**config.mk**
```make
export PLATFORM = ihp-sg13g2
export DESIGN_NAME = mul_issue_ctrl_flat
export DESIGN_NICKNAME = d
export VERILOG_FILES = /design/src/rtl/mul_issue_ctrl_pkg.sv /design/src/rtl/mul_issue_ctrl_if.sv /design/src/rtl/mul_result_fifo.sv /design/src/rtl/mul_issue_ctrl.sv /design/src/flat_wrapper.sv
export SDC_FILE = /design/constraint.sdc
export NUM_CORES = 1
export LEC_CHECK = 0
export BUFFER_PORTS_ARGS = -buffer_cell sg13g2_buf_2
export CORE_MARGIN = 20
export CORE_UTILIZATION = 51
export CTS_CLUSTER_SIZE = 4
export DETAILED_ROUTE_END_ITERATION = 7
export PLACE_DENSITY = 0.86
export SETUP_SLACK_MARGIN = 0.4
export SYNTH_ARGS = -nofsm -noshare
export SYNTH_HDL_FRONTEND = slang
export SYNTH_SLANG_ARGS = --single-unit
```
**constraint.sdc**
```tcl
create_clock -name clk -period 1.2 [get_ports clk]
set_clock_uncertainty 0.05 [all_clocks]
set_input_delay 0.12 -clock clk [delete_from_list [all_inputs] [get_ports clk]]
set_output_delay 0.12 -clock clk [all_outputs]
set_load 0.01 [all_outputs]
```
**src/rtl/mul_issue_ctrl_pkg.sv**
```systemverilog
// rtl/mul_issue_ctrl_pkg.sv - shared constants and helpers for the multiplier issue controller
package mul_issue_ctrl_pkg;

    localparam int MUL_NUM_RS    = 3;
    localparam int MUL_TAG_W     = 4;
    localparam int MUL_DATA_W    = 32;
    // Must equal the stage count of the multiplier being scheduled.
    localparam int MUL_LATENCY   = 6;
    localparam int MUL_BUF_DEPTH = 8;

    function automatic int rr_next(input int k, input int n);
        return (k + 1 >= n) ? 0 : k + 1;
    endfunction

endpackage

```
**src/rtl/mul_issue_ctrl_if.sv**
```systemverilog
// rtl/mul_issue_ctrl_if.sv - station, multiplier and CDB handshake bundle
interface mul_issue_ctrl_if #(
    parameter int NUM_RS = mul_issue_ctrl_pkg::MUL_NUM_RS,
    parameter int TAG_W  = mul_issue_ctrl_pkg::MUL_TAG_W
);
    logic [NUM_RS-1:0]       rs_req;
    logic [NUM_RS*TAG_W-1:0] rs_tag;
    logic [NUM_RS*32-1:0]    rs_a;
    logic [NUM_RS*32-1:0]    rs_b;
    logic [NUM_RS-1:0]       rs_grant;
    logic                    mul_EN;
    logic [31:0]             mul_dataIn1;
    logic [31:0]             mul_dataIn2;
    logic [31:0]             mul_result;
    logic                    cdb_require;
    logic                    cdb_requireAC;
    logic [TAG_W-1:0]        cdb_tag;
    logic [31:0]             cdb_data;
    logic                    available;

    modport master (
        output rs_req, rs_tag, rs_a, rs_b, mul_result, cdb_requireAC,
        input  rs_grant, mul_EN, mul_dataIn1, mul_dataIn2,
               cdb_require, cdb_tag, cdb_data, available
    );

    modport slave (
        input  rs_req, rs_tag, rs_a, rs_b, mul_result, cdb_requireAC,
        output rs_grant, mul_EN, mul_dataIn1, mul_dataIn2,
               cdb_require, cdb_tag, cdb_data, available
    );
endinterface

```
**src/rtl/mul_result_fifo.sv**
```systemverilog
// rtl/mul_result_fifo.sv - circular result buffer holding {tag, product} awaiting the CDB
module mul_result_fifo #(
    parameter int  DEPTH = 8,
    parameter int  WIDTH = 36,
    localparam int CNT_W = $clog2(DEPTH + 1),
    localparam int PTR_W = (DEPTH > 1) ? $clog2(DEPTH) : 1
) (
    input  logic             clk,
    input  logic             rst_i,
    input  logic             push_i,
    input  logic [WIDTH-1:0] push_data_i,
    input  logic             pop_i,
    output logic [WIDTH-1:0] head_data_o,
    output logic [CNT_W-1:0] count_o,
    output logic             empty_o
);
    import mul_issue_ctrl_pkg::*;

    logic [WIDTH-1:0] mem_q [DEPTH];
    logic [PTR_W-1:0] wr_ptr_q, wr_ptr_d;
    logic [PTR_W-1:0] rd_ptr_q, rd_ptr_d;
    logic [CNT_W-1:0] count_q, count_d;
    logic             do_pop;

    function automatic logic [PTR_W-1:0] ptr_inc(input logic [PTR_W-1:0] p);
        return (p == PTR_W'(DEPTH - 1)) ? '0 : p + 1'b1;
    endfunction

    assign empty_o     = (count_q == '0);
    assign count_o     = count_q;
    assign do_pop      = pop_i && !empty_o;
    assign head_data_o = empty_o ? '0 : mem_q[rd_ptr_q];

    always_comb begin
        wr_ptr_d = wr_ptr_q;
        rd_ptr_d = rd_ptr_q;
        count_d  = count_q;
        if (push_i) begin
            wr_ptr_d = ptr_inc(wr_ptr_q);
        end
        if (do_pop) begin
            rd_ptr_d = ptr_inc(rd_ptr_q);
        end
        case ({push_i, do_pop})
            2'b10:   count_d = count_q + 1'b1;
            2'b01:   count_d = count_q - 1'b1;
            default: count_d = count_q;
        endcase
    end

    always_ff @(posedge clk) begin
        if (rst_i) begin
            wr_ptr_q <= '0;
            rd_ptr_q <= '0;
            count_q  <= '0;
        end else begin
            wr_ptr_q <= wr_ptr_d;
            rd_ptr_q <= rd_ptr_d;
            count_q  <= count_d;
        end
    end

    always_ff @(posedge clk) begin
        if (push_i) begin
            mem_q[wr_ptr_q] <= push_data_i;
        end
    end

    a_count_bound: assert property (@(posedge clk) disable iff (rst_i)
        count_q <= CNT_W'(DEPTH));
    a_no_overflow: assert property (@(posedge clk) disable iff (rst_i)
        !(push_i && !do_pop && count_q == CNT_W'(DEPTH)));

endmodule

```
**src/rtl/mul_issue_ctrl.sv**
```systemverilog
// rtl/mul_issue_ctrl.sv - round-robin, credit-gated issue to a fixed-latency multiplier with CDB result buffer
module mul_issue_ctrl #(
    parameter int NUM_RS    = mul_issue_ctrl_pkg::MUL_NUM_RS,
    parameter int TAG_W     = mul_issue_ctrl_pkg::MUL_TAG_W,
    parameter int LATENCY   = mul_issue_ctrl_pkg::MUL_LATENCY,
    parameter int BUF_DEPTH = mul_issue_ctrl_pkg::MUL_BUF_DEPTH
) (
    input logic           clk,
    input logic           RST,
    mul_issue_ctrl_if.slave bus
);
    import mul_issue_ctrl_pkg::*;

    localparam int PTR_W = (NUM_RS > 1) ? $clog2(NUM_RS) : 1;
    localparam int CNT_W = $clog2(BUF_DEPTH + 1);

    logic [PTR_W-1:0]  rr_ptr_q, rr_ptr_d;
    logic [PTR_W-1:0]  win_idx;
    logic              found;
    logic              can_issue;
    logic [CNT_W-1:0]  inflight_cnt_q, inflight_cnt_d;
    logic [CNT_W-1:0]  fifo_count;
    logic [CNT_W:0]    credit_used;
    logic [LATENCY-1:0] vld_q, vld_d;
    logic [TAG_W-1:0]  tag_q [LATENCY];
    logic              push, pop, fifo_empty;
    logic [TAG_W+31:0] head;

    logic [31:0]      a_arr [NUM_RS];
    logic [31:0]      b_arr [NUM_RS];
    logic [TAG_W-1:0] t_arr [NUM_RS];

    for (genvar i = 0; i < NUM_RS; i++) begin : g_unpack
        assign a_arr[i] = bus.rs_a[i*32 +: 32];
        assign b_arr[i] = bus.rs_b[i*32 +: 32];
        assign t_arr[i] = bus.rs_tag[i*TAG_W +: TAG_W];
    end

    // Products already in the pipe each hold a reserved FIFO slot, so a stalled CDB never drops one.
    assign credit_used = {1'b0, inflight_cnt_q} + {1'b0, fifo_count};
    assign can_issue   = credit_used < (CNT_W+1)'(BUF_DEPTH);

    always_comb begin
        logic [PTR_W:0] cand;
        found   = 1'b0;
        win_idx = '0;
        cand    = '0;
        for (int off = 0; off < NUM_RS; off++) begin
            cand = {1'b0, rr_ptr_q} + (PTR_W+1)'(off);
            if (cand >= (PTR_W+1)'(NUM_RS)) begin
                cand = cand - (PTR_W+1)'(NUM_RS);
            end
            if (can_issue && !found && bus.rs_req[cand[PTR_W-1:0]]) begin
                found   = 1'b1;
                win_idx = cand[PTR_W-1:0];
            end
        end
    end

    assign bus.rs_grant    = found ? (NUM_RS'(1) << win_idx) : '0;
    assign bus.mul_EN      = found;
    assign bus.mul_dataIn1 = found ? a_arr[win_idx] : '0;
    assign bus.mul_dataIn2 = found ? b_arr[win_idx] : '0;
    assign bus.available   = can_issue;

    assign push = vld_q[LATENCY-1];
    assign pop  = bus.cdb_require && bus.cdb_requireAC;

    always_comb begin
        rr_ptr_d       = found ? PTR_W'(rr_next(int'(win_idx), NUM_RS)) : rr_ptr_q;
        vld_d          = {vld_q[LATENCY-2:0], found};
        inflight_cnt_d = inflight_cnt_q;
        case ({found, push})
            2'b10:   inflight_cnt_d = inflight_cnt_q + 1'b1;
            2'b01:   inflight_cnt_d = inflight_cnt_q - 1'b1;
            default: inflight_cnt_d = inflight_cnt_q;
        endcase
    end

    always_ff @(posedge clk) begin
        if (RST) begin
            rr_ptr_q       <= '0;
            inflight_cnt_q <= '0;
            vld_q          <= '0;
        end else begin
            rr_ptr_q       <= rr_ptr_d;
            inflight_cnt_q <= inflight_cnt_d;
            vld_q          <= vld_d;
        end
    end

    // Tags need no reset: only the valid bits decide whether a stage is pushed.
    always_ff @(posedge clk) begin
        tag_q[0] <= t_arr[win_idx];
        for (int i = 1; i < LATENCY; i++) begin
            tag_q[i] <= tag_q[i-1];
        end
    end

    mul_result_fifo #(
        .DEPTH (BUF_DEPTH),
        .WIDTH (TAG_W + 32)
    ) u_fifo (
        .clk         (clk),
        .rst_i       (RST),
        .push_i      (push),
        .push_data_i ({tag_q[LATENCY-1], bus.mul_result}),
        .pop_i       (pop),
        .head_data_o (head),
        .count_o     (fifo_count),
        .empty_o     (fifo_empty)
    );

    assign bus.cdb_require = !fifo_empty;
    assign bus.cdb_tag     = head[TAG_W+31:32];
    assign bus.cdb_data    = head[31:0];

endmodule
```
**src/flat_wrapper.sv**
```systemverilog
// flat-port wrapper written by rule: the top's interface ports become plain ports
module mul_issue_ctrl_flat import mul_issue_ctrl_pkg::*;
#(
    parameter int NUM_RS    = mul_issue_ctrl_pkg::MUL_NUM_RS,
    parameter int TAG_W     = mul_issue_ctrl_pkg::MUL_TAG_W,
    parameter int LATENCY   = mul_issue_ctrl_pkg::MUL_LATENCY,
    parameter int BUF_DEPTH = mul_issue_ctrl_pkg::MUL_BUF_DEPTH
)
  (clk, RST, bus_rs_req, bus_rs_tag, bus_rs_a, bus_rs_b, bus_mul_result, bus_cdb_requireAC, bus_rs_grant, bus_mul_EN, bus_mul_dataIn1, bus_mul_dataIn2, bus_cdb_require, bus_cdb_tag, bus_cdb_data, bus_available);
  mul_issue_ctrl_if #(.NUM_RS(NUM_RS), .TAG_W(TAG_W)) bus_i ();
  input logic clk;
  input logic RST;
  input wire logic [$bits(bus_i.rs_req)-1:0] bus_rs_req;
  input wire logic [$bits(bus_i.rs_tag)-1:0] bus_rs_tag;
  input wire logic [$bits(bus_i.rs_a)-1:0] bus_rs_a;
  input wire logic [$bits(bus_i.rs_b)-1:0] bus_rs_b;
  input wire logic [$bits(bus_i.mul_result)-1:0] bus_mul_result;
  input wire logic [$bits(bus_i.cdb_requireAC)-1:0] bus_cdb_requireAC;
  output wire logic [$bits(bus_i.rs_grant)-1:0] bus_rs_grant;
  output wire logic [$bits(bus_i.mul_EN)-1:0] bus_mul_EN;
  output wire logic [$bits(bus_i.mul_dataIn1)-1:0] bus_mul_dataIn1;
  output wire logic [$bits(bus_i.mul_dataIn2)-1:0] bus_mul_dataIn2;
  output wire logic [$bits(bus_i.cdb_require)-1:0] bus_cdb_require;
  output wire logic [$bits(bus_i.cdb_tag)-1:0] bus_cdb_tag;
  output wire logic [$bits(bus_i.cdb_data)-1:0] bus_cdb_data;
  output wire logic [$bits(bus_i.available)-1:0] bus_available;
  assign bus_i.rs_req = bus_rs_req;
  assign bus_i.rs_tag = bus_rs_tag;
  assign bus_i.rs_a = bus_rs_a;
  assign bus_i.rs_b = bus_rs_b;
  assign bus_i.mul_result = bus_mul_result;
  assign bus_i.cdb_requireAC = bus_cdb_requireAC;
  assign bus_rs_grant = bus_i.rs_grant;
  assign bus_mul_EN = bus_i.mul_EN;
  assign bus_mul_dataIn1 = bus_i.mul_dataIn1;
  assign bus_mul_dataIn2 = bus_i.mul_dataIn2;
  assign bus_cdb_require = bus_i.cdb_require;
  assign bus_cdb_tag = bus_i.cdb_tag;
  assign bus_cdb_data = bus_i.cdb_data;
  assign bus_available = bus_i.available;
  mul_issue_ctrl #(.NUM_RS(NUM_RS), .TAG_W(TAG_W), .LATENCY(LATENCY), .BUF_DEPTH(BUF_DEPTH)) u_core (.clk(clk), .RST(RST), .bus(bus_i));
endmodule
```
**ihp-sg13g2_excerpts/config.mk**
```make
# From ihp-sg13g2/config.mk (excerpt)
# The design's config.mk overrides what is set with ?=.
export DONT_USE_CELLS += \
sg13g2_lgcp_1 \
sg13g2_sighold \
sg13g2_slgcp_1 \
sg13g2_dfrbp_2
export CORE_MARGIN ?= 17.5
export PLACE_DENSITY ?= 0.65
export MIN_ROUTING_LAYER    ?= Metal2
export MAX_ROUTING_LAYER    ?= Metal5
```
**ihp-sg13g2_excerpts/tech.lef**
```lef
# From ihp-sg13g2/lef/sg13g2_tech.lef (excerpt)
LAYER Metal1
  TYPE ROUTING ;
  DIRECTION HORIZONTAL ;
  PITCH 0.42 ;
  WIDTH 0.16 ;
END Metal1
LAYER Metal2
  TYPE ROUTING ;
  DIRECTION VERTICAL ;
  PITCH 0.48 ;
  WIDTH 0.20 ;
END Metal2
LAYER Metal3
  TYPE ROUTING ;
  DIRECTION HORIZONTAL ;
  PITCH 0.42 ;
  WIDTH 0.20 ;
END Metal3
LAYER Metal4
  TYPE ROUTING ;
  DIRECTION VERTICAL ;
  PITCH 0.48 ;
  WIDTH 0.20 ;
END Metal4
LAYER Metal5
  TYPE ROUTING ;
  DIRECTION HORIZONTAL ;
  PITCH 0.42 ;
  WIDTH 0.20 ;
END Metal5
# From ihp-sg13g2/lef/sg13g2_stdcell.lef (excerpt)
SITE CoreSite
  CLASS CORE ;
  SIZE 0.48 BY 3.78 ;
END CoreSite
```
**ihp-sg13g2_excerpts/setRC.tcl**
```tcl
# From ihp-sg13g2/setRC.tcl (excerpt)
# kohm/um and pF/um, for estimates until the routed wires are extracted.
set_layer_rc -layer Metal2 -resistance 2.53519E-03 -capacitance 1.69121E-04
set_layer_rc -layer Metal3 -resistance 1.54329E-03 -capacitance 1.82832E-04
set_layer_rc -layer Metal4 -resistance 6.31424E-04 -capacitance 1.66454E-04
set_layer_rc -layer Metal5 -resistance 6.84051E-04 -capacitance 8.57431E-05
set_wire_rc -signal -resistance 2.07259E-03 -capacitance 1.73072E-04
set_wire_rc -clock -resistance 2.48603E-03 -capacitance 1.44812E-04
```
**ihp-sg13g2_excerpts/cells.lib**
```liberty
/* Excerpt of the cell library that the flow read, with its values unchanged. Cells: for some kinds
   of gate, the type with the most total area after synthesis of run 1. Some cells of the worst
   setup path after synthesis of run 1 are included. Delay tables are given for some arcs of that
   path. Of an arc's conditions, only those that set its delay on the path are kept. Further tables
   are examples, with their first few index points only. Everything else is left out. */
/* ihp-sg13g2/lib/sg13g2_stdcell_typ_1p20V_25C.lib */
library (sg13g2_stdcell_typ_1p20V_25C) {
  delay_model : table_lookup;
  capacitive_load_unit (1,pf);
  leakage_power_unit : "1pW";
  time_unit : "1ns";
  voltage_unit : "1V";
  input_threshold_pct_fall : 50;
  input_threshold_pct_rise : 50;
  nom_temperature : 25;
  nom_voltage : 1.2;
  output_threshold_pct_fall : 50;
  output_threshold_pct_rise : 50;
  slew_lower_threshold_pct_fall : 20;
  slew_lower_threshold_pct_rise : 20;
  slew_upper_threshold_pct_fall : 80;
  slew_upper_threshold_pct_rise : 80;
  operating_conditions (sg13g2_stdcell_typ_1p20V_25C) {
    process : 1;
    temperature : 25;
    voltage : 1.2;
  }
  power_lut_template (POWER_7x7ds1) {
    variable_1 : input_transition_time;
    variable_2 : total_output_net_capacitance;
  }
  lu_table_template (TIMING_DELAY_7x7ds1) {
    variable_1 : input_net_transition;
    variable_2 : total_output_net_capacitance;
  }
  power_lut_template (passive_POWER_7x1ds1) {
    variable_1 : input_transition_time;
  }
  cell (sg13g2_a221oi_1) {
    area : 14.5152;
    cell_leakage_power : 157.856;
    pin (Y) {
      direction : "output";
      function : "!((A1*A2)+(B1*B2)+C1)";
      timing () {
        related_pin : "B1";
        timing_sense : negative_unate;
        timing_type : combinational;
        when : "(A1 * !A2 * B2 * !C1)";
        cell_rise (TIMING_DELAY_7x7ds1) {
          index_1 ("0.0186, 0.0966, 0.174, 0.3294, 0.6408, 1.263, 2.5074");
          index_2 ("0.001, 0.0234, 0.039, 0.0648, 0.108, 0.18, 0.3");
          values ( \
            "0.0954356, 0.296232, 0.433787, 0.660945, 1.04095, 1.67418, 2.72955", \
            "0.122105, 0.32595, 0.464102, 0.691878, 1.0722, 1.70558, 2.76193", \
            "0.141586, 0.351917, 0.490416, 0.718543, 1.0994, 1.73289, 2.78956", \
            "0.169938, 0.40228, 0.54362, 0.772564, 1.15366, 1.78748, 2.84372", \
            "0.207464, 0.48954, 0.64349, 0.881386, 1.26593, 1.90095, 2.95675", \
            "0.254606, 0.618826, 0.801697, 1.06937, 1.4767, 2.12261, 3.17955", \
            "0.323366, 0.80188, 1.03714, 1.36095, 1.83484, 2.5348, 3.6255" \
          );
        }
      }
    }
    pin (A1) {
      direction : "input";
      capacitance : 0.00296655;
    }
    pin (A2) {
      direction : "input";
      capacitance : 0.00300247;
    }
    pin (B1) {
      direction : "input";
      capacitance : 0.00292453;
    }
    pin (B2) {
      direction : "input";
      capacitance : 0.00302059;
    }
    pin (C1) {
      direction : "input";
      capacitance : 0.0028559;
    }
  }
  cell (sg13g2_dfrbpq_1) {
    area : 48.9888;
    cell_leakage_power : 510.516;
    pin (Q) {
      direction : "output";
      function : "IQ";
      timing () {
        related_pin : "CLK";
        timing_sense : non_unate;
        timing_type : rising_edge;
        cell_fall (TIMING_DELAY_7x7ds1) {
          index_1 ("0.0186, 0.0966, 0.174, 0.3294, 0.6408, 1.263, 2.5074");
          index_2 ("0.001, 0.0234, 0.039, 0.0648, 0.108, 0.18, 0.3");
          values ( \
            "0.154285, 0.209118, 0.243731, 0.300859, 0.396453, 0.555453, 0.820278", \
            "0.191894, 0.246853, 0.281603, 0.338701, 0.434144, 0.593605, 0.857955", \
            "0.217177, 0.272107, 0.306819, 0.363899, 0.459339, 0.618299, 0.883161", \
            "0.253708, 0.308658, 0.343414, 0.400468, 0.495945, 0.654813, 0.919667", \
            "0.304544, 0.359502, 0.394272, 0.451322, 0.546755, 0.705678, 0.97054", \
            "0.373717, 0.428682, 0.463415, 0.520528, 0.615938, 0.774976, 1.03977", \
            "0.460282, 0.51517, 0.549932, 0.607023, 0.702482, 0.861511, 1.12629" \
          );
        }
      }
    }
    pin (CLK) {
      direction : "input";
      capacitance : 0.00276968;
      internal_power () {
        rise_power (passive_POWER_7x1ds1) {
          index_1 ("0.0186, 0.0966, 0.174");
          values ( \
            "0.0110468, 0.0106605, 0.0106869" \
          );
        }
      }
    }
    pin (D) {
      direction : "input";
      capacitance : 0.00141962;
    }
    pin (RESET_B) {
      direction : "input";
      capacitance : 0.00508666;
    }
    ff (IQ,IQN) {
      clear : "RESET_B'";
      clocked_on : "CLK";
      next_state : "D";
    }
  }
  cell (sg13g2_mux2_1) {
    area : 18.144;
    cell_leakage_power : 246.339;
    pin (X) {
      direction : "output";
      function : "(!S*A0)+(S*A1)";
      internal_power () {
        related_pin : "S";
        rise_power (POWER_7x7ds1) {
          index_1 ("0.0186, 0.0966");
          index_2 ("0.001, 0.0234");
          values ( \
            "0.00907677, 0.00945737", \
            "0.00898543, 0.00934673" \
          );
        }
      }
    }
    pin (A0) {
      direction : "input";
      capacitance : 0.00278055;
    }
    pin (A1) {
      direction : "input";
      capacitance : 0.00288461;
    }
    pin (S) {
      direction : "input";
      capacitance : 0.00505031;
    }
  }
}
```
Word level (Yosys, flattened, before mapping) --
Memories as Yosys holds them, arrays and structs flattened. A register that Yosys moved wholly into a read port is not among the register bits. Index checks and enable logic that the tools add are counted.
Storage, ports and cells: output and inout bits 106, word-level logic and storage cells 88, RAM bits 312, input bits 242, bits in registers 22, memories 2
Memory list:
- u_core.u_fifo.mem_q | words 8, width 36, rd ports 1, clocked after Yosys merged registers in 1, wr ports 1, line mul_result_fifo.sv:19 | logic [WIDTH-1:0] mem_q [DEPTH];
- u_core.tag_q | words 6, width 4, rd ports 6, clocked after Yosys merged registers in 0, wr ports 6, line mul_issue_ctrl.sv:25 | logic [TAG_W-1:0] tag_q [LATENCY];
Operators by class: equality and inequality tests 6, mux-type cells 37, reduce and logical (&&, ||, !) cells 13, bitwise logic cells 1, shift-type cells 1, add/subtract/negate cells 13, order comparisons 9
Operator list (number):
- 2-to-1 mux 32 bit | 6
- binary-select mux 32 bit (select 2 bit) | 2
- 2-to-1 mux 36 bit | 1
- case mux 4 bit (2 select lines) | 2
- 2-to-1 mux 3 bit | 5
- 2-to-1 mux 2 bit | 7
- greater-or-equal comparator 3 x 2 -> 1 bit, second input constant | 3
- less-than comparator 2 x 3 -> 1 bit, second input constant | 3
- adder 4 x 1 -> 4 bit, second input constant | 2
- binary-select mux 4 bit (select 2 bit) | 1
- 2-to-1 mux 1 bit | 8
- 2-to-1 mux 4 bit | 2
- subtractor 4 x 1 -> 4 bit, second input constant | 2
- logical AND 1 bit | 7
- adder 2 x 1 -> 3 bit, second input constant | 2
- adder 3 x 1 -> 3 bit, second input constant | 2
- binary-select mux 1 bit (select 2 bit) | 3
- == test 3 bit, second input constant | 2
- subtractor 2 bit, second input constant | 3
- adder 4 x 4 -> 5 bit | 1
- less-than comparator 5 x 4 -> 1 bit, second input constant | 1
- == test 2 x 1 -> 1 bit, second input constant | 2
- == test 2 bit, second input constant | 2
- logical NOT 4 bit | 1
- other kinds (7) | 10

Logic depth before layout (Yosys ltp) --
Gate-level depths: netlist of run 1.
depth after elaboration 19, depth in mapped cells 10, mapped depth without buffers 6

Hierarchy --
A second synthesis of run 1 with hierarchy kept.
Unflattened totals: cells, all modules 1310, area, all modules 30456.9 µm²
Modules (own cells, without submodules):
- mul_result_fifo | instances 1, seq. area each 14745.6 µm², area each 25351.3 µm², cells an instance 895
- mul_issue_ctrl | instances 1, seq. area each 1763.6 µm², area each 5105.6 µm², cells an instance 415

Least setup slack after synthesis of run 1 --
No wires, ideal clock.
path kind register -> output, from register u_core.u_fifo.count_q[3] (netlist: u_core.u_fifo.count_o[3]), to output port bus_mul_dataIn1[0], slack -92 ps, required time 1030 ps, stages on the path, launching flop included 11, path buffers 4, arrival 1122 ps, path through dfrbpq_1 > buf_8 > nor2_2 > and3_1 > nand4_1 > buf_8 > inv_8 > nor2_2 > buf_16 > buf_16 > a221oi_1
Between the ends: word-level cells in the longest chain between the ends 17, elaborated cells on any way between the ends 20, classes of those cells add/sub (1); order compare (1); mux (10); bitwise (1); reduce/logical (7)
RTL lines:
- start: declaration | line mul_result_fifo.sv:22 | logic [CNT_W-1:0] count_q, count_d;
- start signal: assignment | line mul_result_fifo.sv:59 | count_q <= count_d;
- adder 4 x 4 -> 5 bit * | line mul_issue_ctrl.sv:40 | assign credit_used = {1'b0, inflight_cnt_q} + {1'b0, fifo_count};
- less-than comparator 5 x 4 -> 1 bit * | line mul_issue_ctrl.sv:41 | assign can_issue = credit_used < (CNT_W+1)'(BUF_DEPTH);
- logical AND 1 bit | line mul_issue_ctrl.sv:53 | if (can_issue && !found && bus.rs_req[cand[PTR_W-1:0]]) begin
- 2-to-1 mux 1 bit | line mul_issue_ctrl.sv:53
- logical NOT 1 bit | line mul_issue_ctrl.sv:53
- logical AND 1 bit (2 in a row) | line mul_issue_ctrl.sv:53
- 2-to-1 mux 1 bit | line mul_issue_ctrl.sv:53
- logical NOT 1 bit | line mul_issue_ctrl.sv:53
- logical AND 1 bit (2 in a row) | line mul_issue_ctrl.sv:53
- 2-to-1 mux 2 bit | line mul_issue_ctrl.sv:53
- NOT 2 -> 3 bit (not written as such) | line mul_issue_ctrl.sv:62 | assign bus.mul_dataIn1 = found ? a_arr[win_idx] : '0;
- binary-select mux 32 bit (select 2 bit) | line mul_issue_ctrl.sv:62
- 2-to-1 mux 32 bit (not written as such) (2 in a row) | line mul_issue_ctrl.sv:62
- 2-to-1 mux 32 bit * | line mul_issue_ctrl.sv:62
- end: declaration | line flat_wrapper.sv:21 | output wire logic [$bits(bus_i.mul_dataIn1)-1:0] bus_mul_dataIn1;
Every way passes the cells marked *; elsewhere a longest branch is shown, timed or not. The select of a mux whose other input is x is not followed.

Worst setup path after layout of run 1 --
from register u_core.u_fifo.count_q[2] (netlist: u_core.u_fifo.count_o[2]), to output port bus_mul_dataIn1[26]
The elaborated chain is that of the path after synthesis.

Use of the excerpt's cells after synthesis of run 1 --
Cells by type:
- dfrbpq_1 | number 337, area 16509.2 µm²
- mux2_1 | number 290, area 5261.8 µm²
- a221oi_1 | number 65, area 943.5 µm²
- types not in the excerpt (32) | number 664, area 7898.0 µm²
- all cells | number 1356, area 30612.5 µm²

Worst setup path after synthesis of run 1, arc by arc --
No wires, ideal clock.
Launch: path kind register -> output, launch clock arrival 0.0000 ns
Arcs:
- dfrbpq_1 | arc CLK to Q, transitions rise to fall, input transition 0.0000 ns, fanout 1, output load 0.0084 pF, arc delay 0.1635 ns
- buf_8 | arc A to X, transitions fall to fall, input transition 0.0358 ns, fanout 6, output load 0.0197 pF, arc delay 0.0778 ns
- nor2_2 | arc B to Y, transitions fall to rise, input transition 0.0236 ns, fanout 3, output load 0.0088 pF, arc delay 0.0564 ns
- and3_1 | arc B to X, transitions rise to rise, input transition 0.0566 ns, fanout 1, output load 0.0031 pF, arc delay 0.1212 ns
- nand4_1 | arc D to Y, transitions rise to fall, input transition 0.0331 ns, fanout 1, output load 0.0084 pF, arc delay 0.1469 ns
- buf_8 | arc A to X, transitions fall to fall, input transition 0.1327 ns, fanout 6, output load 0.0408 pF, arc delay 0.1262 ns
- inv_8 | arc A to Y, transitions fall to rise, input transition 0.0347 ns, fanout 10, output load 0.0394 pF, arc delay 0.0345 ns
- nor2_2 | arc A to Y, transitions rise to fall, input transition 0.0303 ns, fanout 1, output load 0.0168 pF, arc delay 0.0482 ns
- buf_16 | arc A to X, transitions fall to fall, input transition 0.0404 ns, fanout 9, output load 0.1094 pF, arc delay 0.0928 ns
- buf_16 | arc A to X, transitions fall to fall, input transition 0.0368 ns, fanout 10, output load 0.0293 pF, arc delay 0.0768 ns
- a221oi_1 | arc B1 to Y, transitions fall to rise, input transition 0.0221 ns, fanout 1, output load 0.0100 pF, arc delay 0.1774 ns
At the end point: arrival 1.1218 ns, required time 1.0300 ns, slack -0.0918 ns

==> impl_metrics.py, run 1 <==
metrics = {
    "critical_path": {
        "end_kind": "output pin",
        "cp_cell_sequence": "or2_1 -> a21oi_2 -> buf_2 -> nand3_1 -> inv_4 -> buf_16 -> buf_2 -> buf_8 -> o21ai_1 -> a221oi_1 -> buf_2",
        "crit_type": "flop to output pin",
        "crit_path_start_kind": "flop",
        "path_common_cell": "buf_2",
        "path_max_fanout": 8,
        "critPathTopFamily": "buffers and inverters",
        "worstPathRequired_ns": 1.03,
        "crit_slowest_cell": "dfrbpq_2",
        "slowest_delay_ns": 0.19,
        "arrival_ns": 1.91,
        "cp_num_cells": 11,
        "r2r_cells": 11,
        "critPathBufInv": 6,
    },
    "yosys": {
        "synth_ff_type": "dfrbpq_1",
        "synthesis.area_um2": 30600,
        "ys_seq_area_frac": 0.539,
        "syn_inst": 1356,
        "synth_xor_area_frac": 0.00474,
        "synth_area_per_cell_um2": 22.6,
        "yosys.area_share.simple": 0.0496,
        "synth_cell_type_count": 35,
        "synth_comb_area_leader": "multiplexers",
        "yosys_warnings": 1,
        "ys_seq_elements": 337,
        "synthMuxAreaShare": 0.261,
        "synth_compound_area_frac": 0.0696,
    },
    "job": {
        "maxCapViolations": 0,
    },
    "placed_design": {
        "placed_area_um2": 37700,
        "gp_congestion": 0.666,
        "place_inst": 2118,
        "preCtsSetupSlack_ns": -0.290,
        "hpwl_um": 52800,
        "io_buffer_count": 347,
    },
    "floorplan": {
        "nWellTaps": 0,
        "rows": 64,
        "core_um2": 59200,
        "die_y_um": 285,
        "ios": 348,
        "die_area_um2": 81200,
        "start_util": 0.517,
        "die_w_um": 285,
    },
    "sta": {
        "setup_viol": 168,
        "worst_pin_slew_ns": 0.284,
        "slew_headroom": 0.887,
        "drv_fanout": 1,
        "layout_min_cycle_time_ns": 2.08,
        "rsz0062_at_grt": "yes",
        "fmax_mhz": 481,
        "final_hold_viol_count": 0,
        "finalCritPeriodShare": 1.73,
        "fin_ws_ns": -0.879,
        "maxSlewViolCount": 0,
        "hold_ws_ns": 0.0375,
    },
    "finish": {
        "fin_util": 0.833,
        "final_cells": 2420,
        "final_area_um2": 49400,
        "fin_nets": 2644,
        "diodes": 0,
        "area_growth_pct": 61.2,
        "drive_gt1_frac": 0.342,
    },
    "grt": {
        "antenna_found_initial": 0,
        "grt_pass1_vias": 15900,
        "grt_pass1_wl_um": 135000,
        "overflow": 0,
        "grt.total_usage": 0.150,
        "grt_max_degree": 17,
    },
    "cts": {
        "cts.sinks": 337,
        "cts_max_path_buffers": 3,
        "cts_tree": "done",
        "clk_latency_ns": 0.42,
        "clock-root-buffer": "buf_8",
        "cts_buffers": 102,
        "path_clk_slew_ns": 0.02,
        "htreeDepth": 4,
    },
    "outcome": {
        "violations": "fanout limit, setup timing",
        "status": "finished, violations left",
    },
    "detailed_routing": {
        "wl_metal3_um": 40300,
        "vias": 16500,
        "metal4_length_um": 13200,
        "drc": 0,
        "postRouteAntennaNets": 0,
        "first_pass_iters": 5,
        "vias_per_cell": 6.83,
        "drt-metal2-wl_um": 54100,
        "wl_per_cell_um": 44.6,
        "drt-initial-drc-count": 1672,
        "wirelength_um": 108000,
    },
    "hold_path": {
        "hp-class": "input port to flop",
        "holdPathStages": 5,
    },
    "power": {
        "powerDensity_nw_per_um2": 878,
        "max-vdd-ir-drop_mv": 11.1,
        "p_leak_uw": 1.29,
    },
}
worst paths after layout:
| kind | from | endpoint | slack (ns) |
|---|---|---|---|
| worst max-delay path | u_core.u_fifo.count_o[2] | bus_mul_dataIn1[26] | -0.88 |
| worst min-delay path | bus_cdb_requireAC | u_core.u_fifo.count_o[3] | 0.04 |
| worst max register to register | u_core.u_fifo.count_o[2] | u_core.inflight_cnt_q[2] | -0.42 |
| worst min register to register | u_core.tag_q[1][1] | u_core.tag_q[2][1] | 0.14 |
registers in the layout (all words and copies together), names as in the netlist, named ones only:
name / flops
u_core.inflight_cnt_q: 4
u_core.rr_ptr_q: 2
u_core.tag_q: 24
u_core.u_fifo.count_o: 4
u_core.u_fifo.mem_q: 288
u_core.u_fifo.rd_ptr_q: 3
u_core.u_fifo.wr_ptr_q: 3
u_core.vld_q: 6
tightest hold or removal path, stage by stage:
cell and delay [ns]:
buf_2 0.09, nor2b_2 0.04, nand4_1 0.06, o21ai_1 0.07, nor2b_2 0.09
synthesized netlist by cell type (4+ instances only):
library cell / instances / area share
or2_1: 6 / 0.0018
nor3_1: 4 / 0.0012
nand4_1: 5 / 0.0018
buf_16: 7 / 0.010
inv_1: 129 / 0.023
nand2_1: 46 / 0.011
a221oi_1: 65 / 0.031
a21oi_1: 51 / 0.015
buf_1: 63 / 0.015
o21ai_1: 73 / 0.022
nor4_1: 4 / 0.0014
nand2b_1: 54 / 0.016
dfrbpq_1: 337 / 0.54
xnor2_1: 5 / 0.0024
mux2_1: 290 / 0.17
xor2_1: 5 / 0.0024
nor2_1: 30 / 0.0071
buf_8: 8 / 0.0062
mux4_1: 72 / 0.090
nand3_1: 6 / 0.0018
nor2b_1: 12 / 0.0036
buf_2: 61 / 0.018
metal layers:
| metal | GRT usage | vias to the layer above | share of wire |
|---|---|---|---|
| Metal4 | 0.0279 | 42 | 0.12 |
| Metal5 | 0 | - | 0.0027 |
| Metal3 | 0.206 | 1362 | 0.37 |
| Metal1 | - | 6937 | - |
| Metal2 | 0.390 | 8176 | 0.50 |
placed cells by master (no fill, tap or decap), types with 2 or more instances in the layout:
| cell | instances |
|---|---|
| buf_2 | 379 |
| tiehi | 337 |
| dfrbpq_1 | 326 |
| mux2_1 | 290 |
| buf_16 | 210 |
| inv_1 | 130 |
| buf_8 | 113 |
| buf_1 | 104 |
| o21ai_1 | 73 |
| mux4_1 | 72 |
| a221oi_1 | 65 |
| nand2b_1 | 49 |
| dlygate4sd3_1 | 48 |
| a21oi_2 | 46 |
| nand2_1 | 26 |
| nand2_2 | 20 |
| nor2_1 | 17 |
| nor2_2 | 16 |
| buf_4 | 14 |
| dfrbpq_2 | 11 |
| nor2b_1 | 9 |
| or2_1 | 6 |
| nand3_1 | 6 |
| a21oi_1 | 6 |
| nand4_1 | 5 |
| nand2b_2 | 5 |
| xor2_1 | 5 |
| xnor2_1 | 5 |
| nor4_2 | 4 |
| nor3_1 | 3 |
| a21o_1 | 3 |
| nor2b_2 | 3 |
| and2_1 | 2 |
| inv_4 | 2 |
| nand3b_1 | 2 |
area by class of cell:
class / count / area (µm²)
tie cells: 337 / 2450
fillers: 1498 / 9860
flip-flops and latches: 337 / 16500
repair buffers: 748 / 12200
multi-input cells: 744 / 12300
clock inverters: 2 / 12.7
clock buffers: 120 / 5150
inverters: 132 / 742
through the flow:
| stage | total power (µW) | TNS [ns] |
|---|---|---|
| detailed placement | 21800 | -23.07 |
| global placement | 21600 | -21.95 |
| global route | 44100 | -82.84 |
| CTS | 41800 | -54.80 |
| finish | 43300 | -68.04 |
| floorplan | 19500 | -5.36 |
timing repair:
action,CTS,global route
setup buffers,81,51
endpoints found under the hold margin,265,0
hold buffers,48,0
pin swaps,60,60
resized for setup,284,165
setup endpoints to repair,416,422
power by group:
group,switching [µW],internal (µW),total [µW]
clock network,5430,13600,19100
registers,328,15800,16200
logic,3810,4300,8110
total,9570,33800,43300
kinds of logic after synthesis:
kind of cell,Yosys count
DFF,337
buffers and inverters,274
muxes,362
other,1
AOI/OAI and AO/OA,194
and+or+nand+nor,178
xor gates and xnor gates,10
Note: power is estimated with default switching activity, not from simulation.
==> run 2, diff against run 1 <==
==> constraint.sdc (replaced) <==
create_clock -name clk -period 1.2 [get_ports clk]
set_clock_uncertainty 0.05 [all_clocks]
set_input_delay 0.18 -clock clk [delete_from_list [all_inputs] [get_ports clk]]
set_output_delay 0.18 -clock clk [all_outputs]
set_load 0.1 [all_outputs]
==> run 2 against run 1 <==
  * The run still ends with fanout limit, setup timing unresolved
  * Die area did not move
  * Combinational power rose by 95%
  * Cell count rose by 2.1%
  * Fmax fell by 8.8%
  * Clock-buffer cell count did not move
  * Sequential share of layout area fell by 2.4 points
  * Register-to-register slack got worse by 0.66 ns
  * Utilization rose by 6.5 points
  * Non-clock buffer count rose by 52
  * Flip-flop and latch count did not move
  * Global-route usage rose by 0.71 points
  * Critical path type is now flop to flop
  * Wire length rose by 7.4%
==> impl_metrics.py, run 2 (synthesis gave the netlist of run 1 again) <==
metrics = {
    "detailed_routing": {
        "vias_per_cell": 6.90,
        "wirelength_um": 116000,
        "vias": 17100,
        "drt-initial-drc-count": 1988,
        "drt-metal2-wl_um": 58800,
        "postRouteAntennaNets": 0,
        "metal4_length_um": 13600,
        "wl_metal3_um": 43400,
        "wl_per_cell_um": 46.9,
        "drc": 0,
        "first_pass_iters": 5,
        "routed.top_layer": "Metal5",
    },
    "cts": {
        "clock-root-buffer": "buf_8",
        "cts_buffers": 102,
        "htreeDepth": 4,
        "cts_tree": "done",
        "clk_latency_ns": 0.41,
        "cts_max_path_buffers": 3,
        "cts.sinks": 337,
        "path_clk_slew_ns": 0.02,
    },
    "floorplan": {
        "start_util": 0.517,
        "die_area_um2": 81200,
        "nWellTaps": 0,
        "core_um2": 59200,
        "die_w_um": 285,
        "ios": 348,
        "die_y_um": 285,
        "rows": 64,
    },
    "sta": {
        "layout_min_cycle_time_ns": 2.28,
        "fin_ws_ns": -1.08,
        "final_hold_viol_count": 0,
        "fmax_mhz": 439,
        "drv_fanout": 1,
        "setup_viol": 178,
        "maxSlewViolCount": 0,
        "rsz0062_at_grt": "yes",
        "slew_headroom": 0.905,
        "finalCritPeriodShare": 1.90,
        "setup_tns_ns": -85.41,
        "worst_pin_slew_ns": 0.237,
    },
    "critical_path": {
        "r2r_cells": 23,
        "r2r-end": "u_core.inflight_cnt_q[3]",
        "end_kind": "flop",
        "r2r_start": "u_core.u_fifo.count_o[0]",
        "crit_path_start_kind": "flop",
        "worstPathRequired_ns": 1.44,
        "rrSetupSlack_ns": -1.08,
        "arrival_ns": 2.52,
        "crit_start": "u_core.u_fifo.count_o[0]",
        "path_max_fanout": 3,
        "crit_type": "flop to flop",
    },
    "grt": {
        "grt_pass1_wl_um": 141000,
        "grt_max_degree": 17,
        "overflow": 0,
        "grt.total_usage": 0.157,
        "antenna_found_initial": 0,
        "grt_pass1_vias": 15900,
    },
    "finish": {
        "final_common_cell": "buf_2",
        "drive_gt1_frac": 0.359,
        "fin_nets": 2696,
        "largest_registers": "u_core.u_fifo.mem_q: 288 flops, u_core.tag_q: 24 flops, u_core.vld_q: 6 flops",
        "diodes": 0,
        "regMostFlops": "u_core.u_fifo.mem_q",
        "largest_reg_flops": 288,
        "layout_common_cells": "buf_2 (347), tiehi (337), dfrbpq_1 (323), buf_16 (307), mux2_1 (290)",
        "area_growth_pct": 73.8,
        "fin_util": 0.898,
    },
    "placed_design": {
        "gp_congestion": 0.701,
        "io_buffer_count": 347,
        "hpwl_um": 57800,
    },
    "job": {
        "maxCapViolations": 0,
    },
    "power": {
        "powerDensity_nw_per_um2": 960,
        "p_leak_uw": 1.19,
        "max-vdd-ir-drop_mv": 20.8,
        "power_uw": 51100,
    },
    "hold_path": {
        "hp-class": "input port to flop",
        "hold_path_end": "u_core.u_fifo.count_o[3]",
        "holdPathStages": 3,
        "min_from": "RST",
    },
    "outcome": {
        "status": "finished, violations left",
        "violations": "fanout limit, setup timing",
    },
}
## run 2: cell count changes in the layout (fill, tap and decap cells not counted), sizes merged
cell | previous run | this run
buf | 820 | 874
dlygate4sd3 | 48 | 46
## run 2: metal layers
layer,vias up,global-route usage
Metal1,7022,-
Metal4,27,0.0151
Metal5,-,0.0000848
Metal2,8569,0.420
Metal3,1443,0.217
## run 2: worst max-delay path by stage
stage	endpoint	slack [ns]	cells after the start
floorplan	bus_mul_dataIn1[0]	-0.98	10
global placement	bus_mul_dataIn1[9]	-0.41	12
detailed placement	bus_mul_dataIn1[19]	-0.48	11
CTS	bus_mul_dataIn1[17]	-0.85	10
global route	u_core.inflight_cnt_q[3]	-1.11	23
finish	u_core.inflight_cnt_q[3]	-1.08	23
## run 2: worst max-delay path, stage by stage, from the launching register on
cell	delay, ns
dfrbpq_2	0.20
a22oi_1	0.12
o21ai_1	0.10
buf_1	0.08
buf_1	0.06
buf_1	0.07
buf_1	0.07
buf_2	0.08
buf_2	0.09
buf_2	0.08
buf_2	0.07
buf_2	0.07
buf_1	0.07
buf_1	0.07
buf_1	0.09
buf_1	0.08
buf_1	0.07
buf_2	0.08
buf_2	0.07
buf_1	0.07
buf_2	0.08
nor4_2	0.15
a21oi_2	0.07
mux2_1	0.15
## run 2: power breakdown
part / switching, µW / internal, µW
combinational: 7810 / 8040
sequential: 337 / 15800
clock: 5430 / 13600
## run 2: what timing repair did
action                     4_1_cts  5_1_grt
pin swaps                       55       37
hold endpoints to repair       236        0
hold buffers                    46        0
gates resized for setup        243      171
setup endpoints to repair      417      417
setup buffers                   67       67
## run 2: area by class of cell
| class | count | area, µm² |
|---|---|---|
| clock inverter | 2 | 12.7 |
| clock buffer | 120 | 5150 |
| tie | 337 | 2450 |
| timing repair buffer | 800 | 16000 |
| inverter | 132 | 766 |
| fill | 1151 | 6020 |
| sequential | 337 | 16500 |
| multi-input combinational | 744 | 12300 |
## run 2: per-stage QoR
step	instance area, µm²	setup slack [ns]	std cells	hold WS, ns
detailed placement	42100	-0.476	2170	0.135
CTS	50800	-0.849	2405	0.0618
global route	53200	-1.11	2472	0.0979
floorplan	34800	-0.976	1692	0.134
global placement	42100	-0.412	2170	0.134
finish	53200	-1.08	2472	0.108
==> run 3, diff against run 2 <==
CORE_UTILIZATION = 52   (was 51)
CTS_BUF_LIST = sg13g2_buf_4   (was unset)
PLACE_DENSITY = 0.87   (was 0.86)
RECOVER_POWER = 50   (was unset)
==> run 3 against run 2 <==
  * Fmax is 3.0% higher
  * Via count shrank 6.1%
  * Critical endpoint is now bus_mul_dataIn2[16]
  * Largest power group is now registers
  * Wire length decreased by 13%
  * The run still ends with fanout limit, setup timing unresolved
  * Worst hold slack worse by 0.060 ns
  * Die area decreased by 1.7%
  * Non-clock buffer count shrank 21
==> impl_metrics.py, run 3 (synthesis gave the netlist of run 1 again) <==
metrics = {
    "finish": {
        "fin_nets": 2675,
        "diodes": 0,
        "final_common_cell": "buf_2",
        "largest_reg_flops": 288,
        "final_cells": 2453,
        "drive_gt1_frac": 0.349,
        "area_growth_pct": 60.5,
        "regMostFlops": "u_core.u_fifo.mem_q",
        "layout_common_cells": "buf_2 (339), tiehi (337), dfrbpq_1 (327), mux2_1 (289), buf_16 (192)",
        "largest_registers": "u_core.u_fifo.mem_q: 288 flops, u_core.tag_q: 24 flops, u_core.vld_q: 6 flops",
    },
    "sta": {
        "layout_min_cycle_time_ns": 2.21,
        "drv_fanout": 1,
        "fmax_mhz": 452,
        "finalCritPeriodShare": 1.84,
        "slew_headroom": 0.910,
        "setup_tns_ns": -91.37,
        "fin_ws_ns": -1.01,
        "setup_viol": 239,
        "worst_pin_slew_ns": 0.226,
        "final_hold_viol_count": 0,
        "rsz0062_at_grt": "yes",
        "maxSlewViolCount": 0,
    },
    "floorplan": {
        "die_y_um": 283,
        "core_um2": 57700,
        "nWellTaps": 0,
        "rows": 63,
        "die_area_um2": 79900,
        "die_w_um": 283,
        "start_util": 0.530,
        "ios": 348,
    },
    "outcome": {
        "status": "finished, violations left",
        "violations": "fanout limit, setup timing",
    },
    "detailed_routing": {
        "wl_per_cell_um": 41.2,
        "first_pass_iters": 5,
        "drc": 0,
        "wirelength_um": 101000,
        "wl_metal3_um": 40100,
        "drt-initial-drc-count": 1679,
        "vias": 16000,
        "vias_per_cell": 6.53,
        "drt-metal2-wl_um": 51000,
        "postRouteAntennaNets": 0,
        "metal4_length_um": 9840,
    },
    "critical_path": {
        "crit_slowest_cell": "dfrbpq_2",
        "crit_start": "u_core.rr_ptr_q[0]",
        "worstPathRequired_ns": 0.97,
        "cp_cell_sequence": "nand2b_1 -> and3_1 -> nand4_1 -> buf_8 -> inv_16 -> nor2_2 -> buf_8 -> buf_2 -> a221oi_1 -> buf_2 -> buf_16",
        "cp-endpoint": "bus_mul_dataIn2[16]",
        "end_kind": "output pin",
        "path_max_fanout": 8,
        "r2r_cells": 18,
        "r2r_start": "u_core.inflight_cnt_q[2]",
        "slowest_delay_ns": 0.21,
        "crit_type": "flop to output pin",
        "rrSetupSlack_ns": -0.55,
        "arrival_ns": 1.98,
        "r2r-end": "u_core.inflight_cnt_q[1]",
        "crit_path_start_kind": "flop",
    },
    "cts": {
        "clock-root-buffer": "buf_4",
        "cts.sinks": 337,
        "clk_latency_ns": 0.44,
        "path_clk_slew_ns": 0.04,
        "cts_max_path_buffers": 3,
        "cts_buffers": 102,
        "htreeDepth": 4,
        "cts_tree": "done",
    },
    "placed_design": {
        "place_inst": 2163,
        "io_buffer_count": 347,
        "preCtsSetupSlack_ns": -0.534,
        "gp_congestion": 0.678,
        "hpwl_um": 59000,
    },
    "grt": {
        "overflow": 0,
        "antenna_found_initial": 0,
        "grt_pass1_vias": 15400,
        "grt.total_usage": 0.143,
        "grt_max_degree": 17,
        "grt_pass1_wl_um": 129000,
    },
    "power": {
        "p_leak_uw": 1.20,
        "powerDensity_nw_per_um2": 763,
        "max-vdd-ir-drop_mv": 8.29,
    },
    "job": {
        "maxCapViolations": 0,
    },
    "hold_path": {
        "hp-class": "input port to flop",
    },
}
## run 3: cell types whose count changed in the layout (fill, tap and decap cells not counted), moves of 5 or more
cell / delta
buf_8: -22
inv_1: +9
nand2_1: -6
nor2_2: -5
buf_2: -8
nand2_2: +6
buf_4: +118
nor2_1: +5
buf_16: -115
## run 3: metal layers
metal / vias up / part of all wire / GRT usage
Metal1: 6988 / - / -
Metal2: 7868 / 0.50 / 0.369
Metal3: 1146 / 0.40 / 0.206
Metal4: 18 / 0.097 / 0.0141
Metal5: - / 0.0018 / 0.000899
## run 3: final cells by class
class / count / area, µm²
sequential: 337 / 16500
multi-input combinational: 744 / 12300
tie: 337 / 2450
clock buffer: 113 / 1640
inverter: 132 / 766
clock inverter: 11 / 61.7
fill: 1411 / 8600
timing repair buffer: 779 / 15400
## run 3: per-stage QoR
step / util / total power (µW) / instance area, µm² / hold WS (ns)
after floorplan: - / 22700 / 34800 / 0.134
after global placement: 0.731 / 29100 / 42200 / 0.135
after detailed placement: 0.731 / 29300 / 42200 / 0.135
after CTS: 0.826 / 36400 / 47700 / 0.0108
after global routing: 0.851 / 38300 / 49100 / 0.0114
final: 0.851 / 37500 / 49100 / 0.0487
## run 3: how the worst min path moves through the flow
stage	start	end	slack [ns]	depth (start not counted)
finish	bus_cdb_requireAC	u_core.u_fifo.count_o[3]	0.05	5
global placement	u_core.tag_q[0][1]	u_core.tag_q[1][1]	0.13	0
global route	bus_cdb_requireAC	u_core.u_fifo.count_o[3]	0.01	5
floorplan	u_core.tag_q[0][0]	u_core.tag_q[1][0]	0.13	0
detailed placement	u_core.tag_q[0][0]	u_core.tag_q[1][0]	0.13	0
CTS	RST	u_core.vld_q[4]	0.01	3
## run 3: worst max-delay path, delay by kind of cell, from the launching register on
family,cells,cell delay (ns)
AOI/OAI and AO/OA,1,0.19
and+or+nand+nor,4,0.47
DFF,1,0.21
buffers and inverters,6,0.67
## run 3: power breakdown
| group | internal (µW) | switching, µW | total [µW] |
|---|---|---|---|
| clock | 3460 | 3250 | 6710 |
| combinational | 7240 | 7460 | 14700 |
| sequential | 15800 | 289 | 16100 |
## run 3: timing repair
action,CTS,global route
endpoints found under the hold margin,267,1
hold buffers,46,1
endpoints found under the setup margin,416,418
pin swaps,68,66
setup buffers,61,58
resized for setup,235,109
cloned,0,0
